## src/rtl/pulse_handshake_tx.sv

```systemverilog
// pulse_handshake_tx
//
// Transmitter end of a 2-phase (toggle) request/acknowledge pulse crossing.
// Single-cycle event pulses are queued in a saturating pending counter and
// launched one at a time as a single flip of req_tgl. The next event is not
// launched until the receiver's acknowledge toggle, synchronized into this
// clock domain, matches req_tgl again.
//
// Parameters
//   CNT_W        pending-counter width; queue depth is 2^CNT_W-1 events
//   SYNC_STAGES  flop stages on ack_tgl_async (minimum 2)
//
// Ports
//   clk            in   block clock, rising edge
//   rst            in   synchronous active-high reset
//   pulse_in       in   event strobe, one event per high cycle
//   ack_tgl_async  in   acknowledge toggle from the receiver domain
//   ovf_clr        in   clears the sticky overflow flag
//   req_tgl        out  request toggle, one flip per launched event
//   pending        out  queued events not yet launched
//   busy           out  a launched event is awaiting acknowledge
//   done           out  one-cycle strobe per received acknowledge
//   overflow       out  sticky: at least one event was dropped

module pulse_handshake_tx #(
  parameter int CNT_W       = 4,
  parameter int SYNC_STAGES = 2
) (
  input  logic             clk,
  input  logic             rst,
  input  logic             pulse_in,
  input  logic             ack_tgl_async,
  input  logic             ovf_clr,
  output logic             req_tgl,
  output logic [CNT_W-1:0] pending,
  output logic             busy,
  output logic             done,
  output logic             overflow
);

  typedef enum logic {IDLE = 1'b0, WAIT_ACK = 1'b1} state_t;

  localparam logic [CNT_W-1:0] CNT_MAX = '1;
  localparam logic [CNT_W-1:0] CNT_ONE = CNT_W'(1);

  state_t               state;
  state_t               state_nxt;
  logic [SYNC_STAGES-1:0] ack_sync;
  logic                 ack_s;
  logic                 acked;
  logic                 work;
  logic                 fire;
  logic                 drop;
  logic                 req_nxt;
  logic [CNT_W-1:0]     pend_nxt;
  logic                 busy_nxt;
  logic                 done_nxt;
  logic                 ovf_nxt;

  // Pending-count update. A launch (dec) consumes either a queued event or
  // the arriving pulse, so it never underflows; the floor at 0 only guards
  // the unreachable case. Without a launch an arriving pulse is queued
  // unless the counter is full, in which case it is reported as dropped.
  // Returns {drop, next_count}.
  function automatic logic [CNT_W:0] pend_step(input logic [CNT_W-1:0] cnt,
                                                input logic             inc,
                                                input logic             dec);
    logic [CNT_W-1:0] res;
    logic             dropped;
    res     = cnt;
    dropped = 1'b0;
    if (dec) begin
      if (inc)               res = cnt;
      else if (cnt != '0)    res = cnt - CNT_ONE;
      else                   res = '0;
    end else if (inc) begin
      if (cnt == CNT_MAX)    dropped = 1'b1;
      else                   res = cnt + CNT_ONE;
    end
    return {dropped, res};
  endfunction

  // Acknowledge synchronizer; ack_s is the last stage.
  always_ff @(posedge clk) begin
    if (rst) ack_sync <= '0;
    else     ack_sync <= {ack_sync[SYNC_STAGES-2:0], ack_tgl_async};
  end

  assign ack_s = ack_sync[SYNC_STAGES-1];
  assign acked = (ack_s == req_tgl);
  assign work  = (pending != '0) || pulse_in;

  // State and registered outputs.
  always_ff @(posedge clk) begin
    if (rst) begin
      state    <= IDLE;
      req_tgl  <= 1'b0;
      pending  <= '0;
      busy     <= 1'b0;
      done     <= 1'b0;
      overflow <= 1'b0;
    end else begin
      state    <= state_nxt;
      req_tgl  <= req_nxt;
      pending  <= pend_nxt;
      busy     <= busy_nxt;
      done     <= done_nxt;
      overflow <= ovf_nxt;
    end
  end

  // Next state. In WAIT_ACK an acknowledge with more work relaunches on the
  // same edge and stays put, so back-to-back events add no idle cycle.
  always_comb begin
    state_nxt = state;
    unique case (state)
      IDLE:     if (work) state_nxt = WAIT_ACK;
      WAIT_ACK: if (acked && !work) state_nxt = IDLE;
      default:  state_nxt = IDLE;
    endcase
  end

  // Next values of the registered outputs.
  always_comb begin
    fire     = 1'b0;
    done_nxt = 1'b0;
    unique case (state)
      IDLE:     fire = work;
      WAIT_ACK: begin
        done_nxt = acked;
        fire     = acked && work;
      end
      default:  fire = 1'b0;
    endcase
    req_nxt          = fire ? ~req_tgl : req_tgl;
    {drop, pend_nxt} = pend_step(pending, pulse_in, fire);
    // Set wins over a simultaneous clear.
    ovf_nxt          = drop | (overflow & ~ovf_clr);
    busy_nxt         = (state_nxt == WAIT_ACK);
  end

endmodule

```

## config.mk

```make
export PLATFORM = asap7
export DESIGN_NAME = pulse_handshake_tx
export DESIGN_NICKNAME = d
export VERILOG_FILES = /design/src/rtl/pulse_handshake_tx.sv
export SDC_FILE = /design/constraint.sdc
export NUM_CORES = 1
export LEC_CHECK = 0
export BUFFER_PORTS_ARGS = -buffer_cell BUFx3_ASAP7_75t_R
export CORE_MARGIN = 1
export CORE_UTILIZATION = 45
export CORNER = TC
export DETAILED_ROUTE_END_ITERATION = 8
export PLACE_DENSITY = 0.71
export REMOVE_ABC_BUFFERS = 1
export SLEW_MARGIN = 20
export SYNTH_ARGS = -nofsm -noshare
export SYNTH_HDL_FRONTEND = slang
export SYNTH_SLANG_ARGS = --single-unit
```

## constraint.sdc

```tcl
# times in ps, capacitances in fF
create_clock -name clk -period 240 [get_ports clk]
set_clock_uncertainty 10 [all_clocks]
set_input_delay 72 -clock clk [delete_from_list [all_inputs] [get_ports clk]]
set_output_delay 72 -clock clk [all_outputs]
set_load 1 [all_outputs]
```

# Yosys cells after proc, flatten, opt, wreduce, memory -nomap -nowiden
# Index checks and enable logic that the tools add are counted.
# W data, S select, Z words.
# totals
reg_bits	10
input_bits	5
out_inout_bits	8
word_cells	37
# classes
addsub	2
eq_ne	4
mux	12
bitwise_logic	5
reduce_logical	8
# ops
cell	n
$mux W4	5
$mux W1	5
$add A4 B1 Y4 const B	1
$eq A4 B4 Y1 const B	1
$ne A2 B2 Y1 const B	2
$pmux W1 S2	2
$reduce_bool A4 Y1	1
$sub A4 B1 Y4 const B	1
$not A1 Y1	3
$reduce_and A3 Y1	1
$logic_and A1 B1 Y1	2
$reduce_bool A2 Y1	1
$reduce_or A2 Y1	1
$and A1 B1 Y1	1
$eq A1 B1 Y1	1
$logic_not A1 Y1	1
$logic_or A1 B1 Y1	1
$or A1 B1 Y1	1

# Depth between registers and ports, before layout
# Gate-level depths: netlist of the first run.
# depth
depth_word	6
ltp_mapped	6
ltp_nobuf	5

# Worst setup path before layout of the first run
# Ideal clock, no wire load.
# synth_path
path_type	flip-flop to flip-flop
from	register pending[0]
to	register pending[3]
setup_time_ps	20.7
t_arrival_ps	209.8
required_ps	209.3
setup_slack_ps	-0.6
path_stages_with_launch	7
path_buffers	1
synth_period_minus_slack_ps	240.6
path_cell_list	DFFHQNx1 -> BUFx6f -> AND4x2 -> AOI211x1 -> OR2x2 -> OR3x1 -> OAI21x1
# synth_between
elab_chain_cells	6
word_cells_on_any_way	16
cone_classes	add/sub (2); eq/ne (3); mux (6); reduce/logical (5)
# synth_lines
element	line	rtl
start: declaration	35	output logic [CNT_W-1:0] pending,
start signal: assignment	105	pending <= pend_nxt;
$reduce_bool A4 Y1	74, 91	
$logic_or A1 B1 Y1	91	assign work = (pending != '0) || pulse_in;
$logic_and A1 B1 Y1	131	fire = acked && work;
$pmux W1 S2	127	unique case (state)
$ne A2 B2 Y1 (no line) / $reduce_bool A2 Y1 (equally long branches)	n/a	
$reduce_and A3 Y1 (no line)	n/a	
# Parallel ways exist; a longest one is shown, timed or not. The select of a mux whose other input is x is not followed.
# A chain may end at the register's enable or synchronous reset.

# Final worst setup path of the first run
# Same ends and word-level chain as after synthesis.

==> results.py, run 1 <==
metrics = {
    "outcome": {
        "outcome": "complete, no violations",
    },
    "clock_tree": {
        "clkLatencyLatePin_ps": 40,
        "clk_pin_slew_ps": 21,
        "clk_path_buf_depth": 2,
        "cts.sinks": 10,
        "cts-root-buf": "BUFx2",
        "h-tree-depth": 1,
        "cts_tree": "done",
        "hold_buffers": 0,
        "cts_buffers": 3,
    },
    "synthesis": {
        "ys_warn_count": 1,
        "synth_seq_cells": 10,
        "yosys.area.top_type_share_pct": 34.13,
        "yosysSeqAreaShare_pct": 34.13,
        "synthFlopType": "DFFHQNx1",
        "synthTopCellsByArea": "DFFHQNx1 (34%), OR3x1 (8.2%), OR4x1 (6.0%), INVx1 (5.6%), AND4x1 (3.6%)",
        "yosys-top-cells-count": "INVx1 (11), DFFHQNx1 (10), OR3x1 (8)",
        "synth-async-reset-ratio_pct": 0,
        "avgSynthCellArea_um2": 0.1238,
        "ys_types": 26,
        "yosys.area.top_type": "DFFHQNx1",
        "netlist_instances": 69,
        "syn-cell-area_um2": 8.544,
        "post-synth-top-count-cell": "INVx1",
    },
    "floorplan": {
        "start_util_pct": 48.83,
        "rows": 15,
        "die_width_um": 6.357,
        "io-pin-count": 13,
        "dieArea_um2": 40.41,
        "core_um2": 17.50,
        "die_y_um": 6.357,
    },
    "timing": {
        "fmax_ghz": 4.170,
        "holdWs_ps": 36.54,
        "maxSlewHeadroom_pct": 84.55,
        "hold_viol": 0,
        "worst_pin_slew_ps": 49.45,
        "setup_tns_ps": 0,
        "min_period_over_period_pct": 99.92,
        "period_minus_slack_ps": 239.8,
        "rsz0062_at_grt": "true",
        "slew_violations": 0,
        "setup_viol": 0,
    },
    "detailed_routing": {
        "drt_wl_total_um": 160,
        "first_pass_iters": 2,
        "via_count": 700,
        "drcViolationCount": 0,
        "vias_per_cell": 5.600,
        "ant_nets": 0,
        "drt_iter0_markers": 17,
        "wl_per_cell_um": 1.280,
    },
    "place": {
        "place_inst": 113,
        "io_buffers": 12,
        "dpl-instance-area_um2": 10.54,
        "dp_hpwl_um": 119.7,
        "globalplace.congestion": 0.4758,
    },
    "global_routing": {
        "grt_max_degree": 10,
        "gr-usage-all-layers_pct": 5.164,
        "grt_pass1_vias": 654,
        "grt_overflow": 0,
        "grt_pass1_wl_um": 271,
    },
    "critical_path": {
        "crit_type": "reg -> reg",
        "path_max_fanout": 3,
        "crit_family": "simple AND/OR/NAND/NOR gates",
        "cp_slowest_cell": "DFFHQNx1",
        "r2r_slack_ps": 0.2,
        "critPathCaptureType": "flip-flop",
        "path_buf_inv": 1,
        "crit_arrival_ps": 260,
        "crit_path_cell_trace": "BUFx3 -> OR4x1 -> AND4x1 -> OR2x2 -> OR3x1 -> OAI21x1",
        "critPathLaunchType": "flip-flop",
        "required_ps": 260,
        "cpPeakStageDelay_ps": 59,
    },
    "layout": {
        "nets": 101,
        "nFillCells": 85,
        "utilization_pct": 66.92,
        "area_delta_synth_final_pct": 37.03,
        "drive_above_1_share_pct": 44.21,
        "final_area_um2": 11.71,
        "num_antenna_cells": 0,
        "fin_cells": 125,
    },
    "worst_hold_path": {
        "hp-class": "in -> reg",
    },
    "power": {
        "peakVddDrop_mv": 8.933,
        "p_leak_nw": 11.02,
        "cellPowerDensity_mw_per_mm2": 27790,
    },
    "run": {
        "cap_violations": 0,
    },
}
metrics by stage:
stage,power (mW),setup slack [ps]
after floorplan,0.2087,-13.66
after global placement,0.2516,0.4773
after detailed placement,0.2512,-1.246
after CTS,0.3059,-0.9978
after global routing,0.3360,-5.859
final,0.3254,0.1965
cell usage in the layout (no fill, tap or decap), types with 3 or more instances in the layout:
cell	n
INVx1	8
INVx2	3
AND2x2	3
DFFHQNx1	10
BUFx2	3
OR3x1	8
OR4x1	5
NOR2x1	3
AND4x1	3
NAND2x1	3
BUFx3	24
report_power, final:
part           switching (mW)  leakage, nW  internal (mW)
clock                  0.0183        0.341         0.0204
sequential            0.00881         2.25         0.0727
combinational          0.0948         8.43          0.111
logic make-up after synthesis:
family | after synthesis | synth area share, %
AOI/OAI and AO/OA | 11 | 16.21
xor gates and xnor gates | 3 | 5.973
buffers and inverters | 15 | 10.58
DFF | 10 | 34.13
and+or+nand+nor | 30 | 33.11
flip-flops by register name (all words and copies together) (netlist names):
register	count
done	1
state	1
req_tgl	1
ack_sync	2
overflow	1
pending	4
layer usage:
metal / up-vias / part of all wire (%) / GRT usage [%] / wire length [um]
M1: 286 / - / - / -
M2: 362 / 40 / 11.42 / 64
M3: 42 / 46 / 9.310 / 74
M4: 10 / 8.8 / 1.959 / 14
M5: 0 / 4.4 / 2.740 / 7
M6: 0 / 0 / 0 / 0
M7: - / 0 / 0 / 0
path summary, 6_finish.rpt:
kind | start | endpoint | depth (start not counted)
setup / recovery | pending[0]$_SDFFE_PP0P_ | pending[3]$_SDFFE_PP0P_ | 6
hold / removal | rst | pending[1]$_SDFFE_PP0P_ | 2
setup reg to reg | pending[0]$_SDFFE_PP0P_ | pending[3]$_SDFFE_PP0P_ | 6
hold reg to reg | ack_sync[0]$_SDFF_PP0_ | ack_sync[1]$_SDFF_PP0_ | 1
repair_timing:
action,in CTS,in global routing
cloned,0,0
endpoints found under the setup margin,3,6
resized for setup,3,3
setup buffers,4,4
pin swaps,3,5
cell type report:
type / instances / area, um2 / area share (%)
Tap cell: 30 / 0.8748 / 7.472
Clock buffer: 4 / 0.3353 / 2.864
Timing Repair Buffer: 25 / 2.245 / 19.18
Inverter: 12 / 0.6124 / 5.230
Sequential cell: 10 / 2.916 / 24.91
Multi-Input combinational cell: 44 / 4.724 / 40.35
(Power assumes the default switching activity.)
==> inputs of run 2 (changes only) <==
Settings changed: CELL_PAD_IN_SITES_DETAIL_PLACEMENT set to 1, CELL_PAD_IN_SITES_GLOBAL_PLACEMENT set to 2, CORE_UTILIZATION 45 to 30, PLACE_DENSITY 0.71 to unset, PLACE_DENSITY_LB_ADDON set to 0.1, REMOVE_ABC_BUFFERS 1 to unset.
==> run 2 against run 1 <==
  * Utilization fell by 22 points
  * Final cell count rose by 8.8%
  * Wire length rose by 14%
  * Global-route usage fell by 0.48 points
  * Sequential power barely moved
  * Clock power rose by 1%
  * Register-to-register slack got worse by 4 ps
  * The flow now finishes with violations (negative setup slack)
  * Non-clock buffer count rose by 3
  * Flip-flop and latch count did not move
==> results.py, run 2 (same netlist as run 1, synthesis figures left out) <==
metrics = {
    "detailed_routing": {
        "first_pass_iters": 2,
        "via_count": 704,
        "drcViolationCount": 0,
        "drt_wl_total_um": 183,
        "wl_per_cell_um": 1.346,
        "drt_iter0_markers": 20,
        "ant_nets": 0,
        "vias_per_cell": 5.176,
    },
    "critical_path": {
        "crit_arrival_ps": 262,
        "critPathCaptureType": "flip-flop",
        "required_ps": 258,
        "timing.rr.end": "pending[3]$_SDFFE_PP0P_",
        "cp-startpoint": "req_tgl$_SDFFE_PP0P_",
        "critPathLaunchType": "flip-flop",
        "regToRegStartpoint": "req_tgl$_SDFFE_PP0P_",
        "r2r_cells": 5,
        "crit_type": "reg -> reg",
        "critPathCapture": "pending[3]$_SDFFE_PP0P_",
        "r2r_slack_ps": -4,
        "path_max_fanout": 6,
    },
    "place": {
        "globalplace.congestion": 0.4731,
        "io_buffers": 12,
        "dpl-instance-area_um2": 10.86,
        "dp_hpwl_um": 138.2,
    },
    "power": {
        "power_switching_mw": 0.1242,
        "p_leak_nw": 11.68,
        "combinationalPowerShare_pct": 64.0,
        "finalPower_mw": 0.3345,
        "seqPwrFrac_pct": 24.3,
        "intPower_mw": 0.2103,
        "netSwitchingFraction_pct": 37.12,
        "peakVddDrop_mv": 8.699,
        "clock_power_share_pct": 11.7,
        "cellPowerDensity_mw_per_mm2": 27280,
    },
    "timing": {
        "worst_pin_slew_ps": 53.08,
        "rsz0062_at_grt": "true",
        "setup_slack_ps": -3.942,
        "period_minus_slack_ps": 243.9,
        "setup_viol": 1,
        "slew_violations": 0,
        "maxSlewHeadroom_pct": 83.41,
        "fmax_ghz": 4.099,
        "min_period_over_period_pct": 101.6,
        "hold_viol": 0,
    },
    "synthesis": {
        "syn-num-nets": 74,
    },
    "layout": {
        "drive_above_1_share_pct": 45.92,
        "nets": 104,
        "seq_area_um2": 2.916,
        "largest_reg_flops": 4,
        "num_antenna_cells": 0,
        "area_delta_synth_final_pct": 43.51,
        "regMostFlops": "pending",
        "multi_input_area_um2": 4.724,
        "final_cell_mix": "BUFx3 (26), DFFHQNx1 (10), INVx1 (8), OR3x1 (8), OR4x1 (5)",
        "nFillCells": 193,
        "final_area_um2": 12.26,
        "top_regs": "pending (4), ack_sync (2)",
        "mostFrequentLayoutCell": "BUFx3",
    },
    "floorplan": {
        "rows": 19,
        "io-pin-count": 13,
        "dieArea_um2": 53.82,
        "die_width_um": 7.336,
        "die_y_um": 7.336,
        "core_um2": 27.15,
        "start_util_pct": 31.47,
    },
    "global_routing": {
        "grt_max_degree": 10,
        "grt_overflow": 0,
        "grt_pass1_vias": 662,
        "grt_pass1_wl_um": 302,
        "gr-usage-all-layers_pct": 4.689,
    },
    "clock_tree": {
        "cts_tree": "done",
        "clkLatencyLatePin_ps": 40,
        "cts-root-buf": "BUFx2",
        "h-tree-depth": 1,
        "cts.sinks": 10,
        "cts_buffers": 3,
        "hold_buffers": 0,
        "clk_pin_slew_ps": 22,
        "clk_path_buf_depth": 2,
    },
    "run": {
        "cap_violations": 0,
    },
    "outcome": {
        "outcome": "complete, but fails checks",
        "violations": "negative setup slack",
    },
    "worst_hold_path": {
        "hp-class": "in -> reg",
        "hold-path-cell-count": 2,
    },
}
==> run 2: changes by cell type in the layout (fill, tap and decap cells not counted), sizes merged <==
cell	change
BUF	+3
==> run 2: layout make-up <==
| class | count | share of cell area (%) |
|---|---|---|
| sequential | 10 | 23.78 |
| multi-input combinational | 44 | 38.53 |
| tap | 38 | 9.037 |
| clock buffer | 4 | 2.735 |
| timing repair buffer | 28 | 20.93 |
| inverter | 12 | 4.994 |
==> run 2: metal layers <==
layer	wire length, um	GRT usage, %
M7	0	0
M6	0	0
M5	7	2.716
M4	18	1.449
M3	85	8.941
M2	72	9.949
==> run 2: worst max-delay path, stage by stage (launching register included) <==
cell	delay, ps
DFFHQNx1	63
XOR2x1	40
AND4x1	45
NOR2x1	24
AO221x1	37
OAI21x1	12
==> run 2: worst min-delay path by stage <==
| stage | startpoint | end | slack [ps] |
|---|---|---|---|
| 2_1_floorplan | ack_sync[0]$_SDFF_PP0_ | ack_sync[1]$_SDFF_PP0_ | 39 |
| 3_5_place_dp | ack_sync[0]$_SDFF_PP0_ | ack_sync[1]$_SDFF_PP0_ | 40 |
| 4_1_cts | ack_tgl_async | ack_sync[0]$_SDFF_PP0_ | 36 |
| 6_report | ack_tgl_async | ack_sync[0]$_SDFF_PP0_ | 36 |
| 5_1_grt | ack_tgl_async | ack_sync[0]$_SDFF_PP0_ | 35 |
| 3_3_place_gp | ack_sync[0]$_SDFF_PP0_ | ack_sync[1]$_SDFF_PP0_ | 39 |
==> run 2: power groups by stage <==
stage | clock network (mW) | registers [mW] | logic, mW
final | 0.0391 | 0.0814 | 0.214
after global routing | 0.0410 | 0.0824 | 0.225
after CTS | 0.0389 | 0.0816 | 0.193
after detailed placement | 0 | 0.0848 | 0.177
after global placement | 0 | 0.0840 | 0.177
after floorplan | 0 | 0.0854 | 0.136
==> run 2: stage by stage <==
stage	setup TNS, ps	worst slack [ps]	hold slack (ps)	std cells	util, %
4_1_cts	-10.42	-5.669	36.38	129	42.53
6_report	-3.942	-3.942	36.46	136	45.17
2_1_floorplan	0	0.9767	38.63	69	-
3_3_place_gp	-1.292	-1.292	38.77	122	40.01
3_5_place_dp	-7.811	-7.365	39.67	122	40.01
5_1_grt	-29.07	-12.64	35.23	136	45.17
==> run 2: timing repair <==
action / CTS / global route
cloned: 0 / 0
pin swaps: 4 / 0
setup endpoints to repair: 5 / 8
gates resized for setup: 3 / 4
setup buffers: 3 / 7
